$ cat src/rtl/pipe_hazard_ctrl_pkg.sv
// Shared constants, state codes and control-bundle type for the pipeline hazard/bypass controller.
package pipe_hazard_ctrl_pkg;

    localparam int unsigned FWD_W  = 2;
    localparam int unsigned LCNT_W = 3;

    localparam logic [FWD_W-1:0] FWD_RF  = 2'd0;
    localparam logic [FWD_W-1:0] FWD_WB  = 2'd1;
    localparam logic [FWD_W-1:0] FWD_MEM = 2'd2;

    typedef enum logic [1:0] {
        HZ_IDLE    = 2'd0,
        HZ_LDSTALL = 2'd1,
        HZ_MWAIT   = 2'd2
    } hz_state_e;

    typedef struct packed {
        logic pc_write;
        logic ifid_write;
        logic ifid_flush;
        logic idex_bubble;
        logic pipe_hold;
    } hz_ctrl_t;

    // Fixed enable patterns for each pipeline action
    localparam hz_ctrl_t CTRL_RUN    = '{pc_write: 1'b1, ifid_write: 1'b1, ifid_flush: 1'b0, idex_bubble: 1'b0, pipe_hold: 1'b0};
    localparam hz_ctrl_t CTRL_RESET  = '{pc_write: 1'b0, ifid_write: 1'b0, ifid_flush: 1'b1, idex_bubble: 1'b1, pipe_hold: 1'b0};
    localparam hz_ctrl_t CTRL_STALL  = '{pc_write: 1'b0, ifid_write: 1'b0, ifid_flush: 1'b0, idex_bubble: 1'b1, pipe_hold: 1'b0};
    localparam hz_ctrl_t CTRL_FREEZE = '{pc_write: 1'b0, ifid_write: 1'b0, ifid_flush: 1'b0, idex_bubble: 1'b0, pipe_hold: 1'b1};
    localparam hz_ctrl_t CTRL_FLUSH  = '{pc_write: 1'b1, ifid_write: 1'b1, ifid_flush: 1'b1, idex_bubble: 1'b1, pipe_hold: 1'b0};

endpackage

$ cat src/rtl/pipe_hazard_ctrl_fwd_select.sv
// Per-operand bypass select: the youngest producer (EX/MEM) wins over MEM/WB; $zero never forwards.
module pipe_hazard_ctrl_fwd_select
    import pipe_hazard_ctrl_pkg::*;
#(
    parameter int unsigned REG_AW = 5
) (
    input  logic [REG_AW-1:0] src,
    input  logic [REG_AW-1:0] mem_rd,
    input  logic              mem_regwrite,
    input  logic [REG_AW-1:0] wb_rd,
    input  logic              wb_regwrite,
    output logic [FWD_W-1:0]  sel
);

    always_comb begin
        sel = FWD_RF;
        if (mem_regwrite && (mem_rd != '0) && (mem_rd == src)) begin
            sel = FWD_MEM;
        end else if (wb_regwrite && (wb_rd != '0) && (wb_rd == src)) begin
            sel = FWD_WB;
        end
    end

endmodule

$ cat src/rtl/pipe_hazard_ctrl.sv
// Hazard/bypass controller across ID/EX/MEM: forwarding, load-use stall, branch flush, memory freeze.
// Optional saturating perf counters are built when HAZ_PERF_CNT_EN is defined.
module pipe_hazard_ctrl
    import pipe_hazard_ctrl_pkg::*;
#(
    parameter int unsigned REG_AW   = 5,
    parameter int unsigned LOAD_LAT = 1,
    parameter int unsigned CNT_W    = 32
) (
    input  logic              clock,
    input  logic              reset,
    input  logic [REG_AW-1:0] id_rs,
    input  logic [REG_AW-1:0] id_rt,
    input  logic              id_uses_rt,
    input  logic [REG_AW-1:0] ex_rs,
    input  logic [REG_AW-1:0] ex_rt,
    input  logic [REG_AW-1:0] ex_rd,
    input  logic              ex_memread,
    input  logic [REG_AW-1:0] mem_rd,
    input  logic              mem_regwrite,
    input  logic [REG_AW-1:0] wb_rd,
    input  logic              wb_regwrite,
    input  logic              branch_taken,
    input  logic              dmem_req,
    input  logic              dmem_ready,
    output logic [FWD_W-1:0]  fwd_a,
    output logic [FWD_W-1:0]  fwd_b,
    output logic              pc_write,
    output logic              ifid_write,
    output logic              ifid_flush,
    output logic              idex_bubble,
    output logic              pipe_hold,
    output logic [CNT_W-1:0]  stall_cnt,
    output logic [CNT_W-1:0]  freeze_cnt
);

    hz_state_e         state, state_nxt;
    logic [LCNT_W-1:0] lcnt, lcnt_nxt;
    hz_ctrl_t          ctrl;
    logic [FWD_W-1:0]  sel_a, sel_b;
    logic              luse, mwait_req;

    pipe_hazard_ctrl_fwd_select #(.REG_AW(REG_AW)) u_fwd_a (
        .src(ex_rs), .mem_rd(mem_rd), .mem_regwrite(mem_regwrite),
        .wb_rd(wb_rd), .wb_regwrite(wb_regwrite), .sel(sel_a)
    );

    pipe_hazard_ctrl_fwd_select #(.REG_AW(REG_AW)) u_fwd_b (
        .src(ex_rt), .mem_rd(mem_rd), .mem_regwrite(mem_regwrite),
        .wb_rd(wb_rd), .wb_regwrite(wb_regwrite), .sel(sel_b)
    );

    assign fwd_a = reset ? FWD_RF : sel_a;
    assign fwd_b = reset ? FWD_RF : sel_b;

    assign luse = ex_memread && (ex_rd != '0) &&
                  ((ex_rd == id_rs) || (id_uses_rt && (ex_rd == id_rt)));
    assign mwait_req = dmem_req && !dmem_ready;

    always_ff @(posedge clock) begin
        if (reset) begin
            state <= HZ_IDLE;
            lcnt  <= '0;
        end else begin
            state <= state_nxt;
            lcnt  <= lcnt_nxt;
        end
    end

    // Priority in every state: memory wait, then branch flush, then load-use.
    // lcnt survives a freeze so an interrupted load-use stall resumes afterwards.
    always_comb begin
        state_nxt = state;
        lcnt_nxt  = lcnt;
        ctrl      = CTRL_RUN;
        if (reset) begin
            ctrl      = CTRL_RESET;
            state_nxt = HZ_IDLE;
            lcnt_nxt  = '0;
        end else begin
            case (state)
                HZ_IDLE: begin
                    if (mwait_req) begin
                        ctrl      = CTRL_FREEZE;
                        state_nxt = HZ_MWAIT;
                    end else if (branch_taken) begin
                        ctrl = CTRL_FLUSH;
                    end else if (luse) begin
                        ctrl = CTRL_STALL;
                        if (LOAD_LAT > 1) begin
                            state_nxt = HZ_LDSTALL;
                            lcnt_nxt  = LCNT_W'(LOAD_LAT - 1);
                        end
                    end
                end
                HZ_LDSTALL: begin
                    if (mwait_req) begin
                        ctrl      = CTRL_FREEZE;
                        state_nxt = HZ_MWAIT;
                    end else if (branch_taken) begin
                        ctrl      = CTRL_FLUSH;
                        state_nxt = HZ_IDLE;
                        lcnt_nxt  = '0;
                    end else begin
                        ctrl = CTRL_STALL;
                        if (lcnt <= LCNT_W'(1)) begin
                            state_nxt = HZ_IDLE;
                            lcnt_nxt  = '0;
                        end else begin
                            lcnt_nxt = lcnt - LCNT_W'(1);
                        end
                    end
                end
                HZ_MWAIT: begin
                    ctrl = CTRL_FREEZE;
                    if (!mwait_req) begin
                        if (lcnt > LCNT_W'(1)) begin
                            state_nxt = HZ_LDSTALL;
                        end else begin
                            state_nxt = HZ_IDLE;
                            lcnt_nxt  = '0;
                        end
                    end
                end
                default: begin
                    state_nxt = HZ_IDLE;
                    lcnt_nxt  = '0;
                end
            endcase
        end
    end

    assign pc_write    = ctrl.pc_write;
    assign ifid_write  = ctrl.ifid_write;
    assign ifid_flush  = ctrl.ifid_flush;
    assign idex_bubble = ctrl.idex_bubble;
    assign pipe_hold   = ctrl.pipe_hold;

`ifdef HAZ_PERF_CNT_EN
    logic [CNT_W-1:0] stall_q, freeze_q;

    // Saturating event counters for load-use stall and memory-freeze cycles
    always_ff @(posedge clock) begin
        if (reset) begin
            stall_q  <= '0;
            freeze_q <= '0;
        end else begin
            if ((ctrl == CTRL_STALL) && (stall_q != '1)) begin
                stall_q <= stall_q + CNT_W'(1);
            end
            if ((ctrl == CTRL_FREEZE) && (freeze_q != '1)) begin
                freeze_q <= freeze_q + CNT_W'(1);
            end
        end
    end

    assign stall_cnt  = stall_q;
    assign freeze_cnt = freeze_q;
`else
    assign stall_cnt  = '0;
    assign freeze_cnt = '0;
`endif

endmodule
$ cat config.mk
export PLATFORM = ihp-sg13g2
export DESIGN_NAME = pipe_hazard_ctrl
export DESIGN_NICKNAME = d
export VERILOG_FILES = /design/src/rtl/pipe_hazard_ctrl_pkg.sv /design/src/rtl/pipe_hazard_ctrl_fwd_select.sv /design/src/rtl/pipe_hazard_ctrl.sv
export SDC_FILE = /design/constraint.sdc
export NUM_CORES = 1
export LEC_CHECK = 0
export ABC_AREA = 1
export BUFFER_PORTS_ARGS = -buffer_cell sg13g2_buf_1
export CAP_MARGIN = 5
export CELL_PAD_IN_SITES_DETAIL_PLACEMENT = 1
export CELL_PAD_IN_SITES_GLOBAL_PLACEMENT = 1
export CORE_MARGIN = 24
export CORE_UTILIZATION = 27
export DETAILED_ROUTE_END_ITERATION = 10
export GPL_ROUTABILITY_DRIVEN = 0
export GPL_TIMING_DRIVEN = 0
export PLACE_DENSITY = 0.95
export SLEW_MARGIN = 20
export SYNTH_ARGS = -nofsm -noshare
export SYNTH_HDL_FRONTEND = slang
export SYNTH_SLANG_ARGS = --single-unit
$ cat constraint.sdc
create_clock -name clock -period 1.6 [get_ports clock]
set_input_delay 0.08 -clock clock [delete_from_list [all_inputs] [get_ports clock]]
set_output_delay 0.08 -clock clock [all_outputs]
set_load 0.1 [all_outputs]
==> reports/results.tsv <==
metric	value	unit
Setup Fix Bufs, Post-CTS	0	
TritonCTS buffer count	3	
Placement Setup Slack	0.352	ns
die extent in x	133	um
core area	6740	sq um
final WL	7310	um
Metal2 Routed Length	4460	um
beginning of the worst hold path	reset	
run status	finished clean	
nets@finish	366	
max-fanout violation count	0	
GR Overflow Total	0	
die area	17800	sq um
Filler cells	601	
# resized after CTS	0	
Worst Hold Slack	0.0590	ns
initial antenna violation count	0	
worst slew pin tran	0.440	ns
WS Path Type	flip-flop to output port	
vias in the first global route	1307	
Metal3 WL	2790	um
r2r startpoint	state[0]$_SDFFE_PP0P_	
Root Buffer	buf_4	
Reg clk slew, reported paths	0.03	ns
# hold bufs at CTS	0	
setup ws final	0.284	ns
antenna cells	0	
crit path launch type	flip-flop	
total I/O pin count	117	
critical path arrival	1.24	ns
Critical Path Source	state[0]$_SDFFE_PP0P_	
multi-input logic area	1100	sq um
drt drc	0	
Tap Cells	0	
Metal4 wire length	57	um
max-cap violation count	0	
syn_area_per_cell	9.93	sq um
Core Rows	21	
number of DRC markers in iteration 0	53	
Port Buffers	51	
post-DR wirelength/cell	22.8	um
DP Wirelength	6880	um
H-Tree Depth	1	
Clk Latency, worst-skew pair	0.16	ns
CTS max path bufs	2	
Seq/Total Area, Yosys	0.125	
total number of yosys warnings	1	
first-pass GRT wire length	10200	um
vias per std cell	3.81	
Layout Area Growth over Synthesis	46.7	%
final hold violations	0	
clock sink count	5	
skew final	0.00258	ns
crit path capture type	output port	
fmax	0.760	GHz
most common flop cell mapped by yosys	dfrbpq_1	
Final TNS setup	0	ns
Tot GR Track Use	0.0538	
Reg area	245	sq um
1st-pass router iterations	4	
post-route ant nets	0	
peak supply drop	0.00134	V
Via Count	1222	
Slew Viols, Final	0	
unrepaired setup endpoints after global routing	false	
LEAKAGE	0.207	uW
CP Max Fanout	4	
final setup fails	0	
Initial Util	0.292	
mapped cell area	1970	sq um
Worst Path Required	1.52	ns
CTS tree	done	
fraction of layout cells with a size suffix above 1	0.0623	
post-synth cell types	30	
Tmin final	1.32	ns
maximum number of pins on one net before global-route repair	9	
Worst Hold Class	input port to flip-flop	
post-route clock period utilization	0.822	
Pwr per Cell Area	267	nW/um^2
post-synthesis register bit count	5	
die height	133	um
max_slew headroom	0.825	
gate count of the mapped netlist	198	
where the power goes:
group	internal [uW]	switching, uW
logic	82.3	409
clock network	70.1	37.2
registers	171	0.962
total	323	448
synthesized netlist by cell type, types with 4 or more instances:
cell	n	area (sq um)
buf_1	65	472
nand2_1	20	145
xor2_1	16	232
inv_1	14	76.2
nor2_1	13	94.3
xnor2_1	9	131
nand3_1	8	72.6
a21oi_1	7	63.5
dfrbpq_1	5	245
inv_2	4	29.0
nor2b_1	4	36.3
nor3_1	4	36.3
worst paths after layout:
kind	endpoint	slack (ns)	depth (start not counted)
min reg2reg	lcnt[2]$_SDFFE_PP0P_	0.28	2
max	pc_write	0.28	7
min	state[1]$_SDFFE_PP0P_	0.06	2
max reg2reg	lcnt[0]$_SDFFE_PP0P_	0.69	7
cell usage in the layout, fill, tap and decap left out, types with 3 or more instances in the layout:
| cell type | count |
|---|---|
| buf_1 | 117 |
| tielo | 64 |
| nand2_1 | 20 |
| xor2_1 | 16 |
| inv_1 | 15 |
| nor2_1 | 13 |
| xnor2_1 | 9 |
| nand3_1 | 8 |
| a21oi_1 | 6 |
| dfrbpq_1 | 5 |
| tiehi | 5 |
| buf_4 | 4 |
| nor2b_1 | 4 |
| inv_2 | 4 |
| nor3_1 | 4 |
| nor2_2 | 3 |
| o21ai_1 | 3 |
| nand4_1 | 3 |
per-stage QoR:
| step | total power [uW] | instance area (sq um) | instances | util |
|---|---|---|---|---|
| detailed placement | 652 | 2840 | 317 | 0.421 |
| CTS | 762 | 2880 | 321 | 0.428 |
| finish | 771 | 2880 | 321 | 0.428 |
| floorplan | 594 | 2460 | 265 | - |
| global placement | 645 | 2830 | 316 | 0.419 |
| global route | 813 | 2880 | 321 | 0.428 |
logic make-up after synthesis:
family,share of synthesized area
AND/OR/NAND/NOR,0.298
other,0.00738
AO/OA/AOI/OAI,0.0738
XOR/XNOR,0.185
flip-flops,0.125
buffers and inverters,0.312
flip-flops by register name, indices dropped and copies added (netlist names):
register / flops
state: 2
lcnt: 3
area by class of cell:
class	count	area share
timing repair buffer	52	0.131
inverter	20	0.0440
buffer	66	0.169
clock inverter	1	0.00189
clock buffer	3	0.0151
multi-input combinational	105	0.381
tie	69	0.174
sequential	5	0.0849
per-layer routing:
metal / track usage / part of all wire
Metal2: 0.152 / 0.61
Metal3: 0.0728 / 0.38
Metal4: 0 / 0.0078
Metal5: 0 / 0
worst max-delay path, cell delays in order (launching register included):
cell and delay, ns:
dfrbpq_1 0.22, inv_2 0.05, nand2_1 0.07, nor2_1 0.14
nand2_1 0.10, a21oi_2 0.08, buf_1 0.07, buf_1 0.34
No activity file was read; power rests on OpenSTA's default activity.
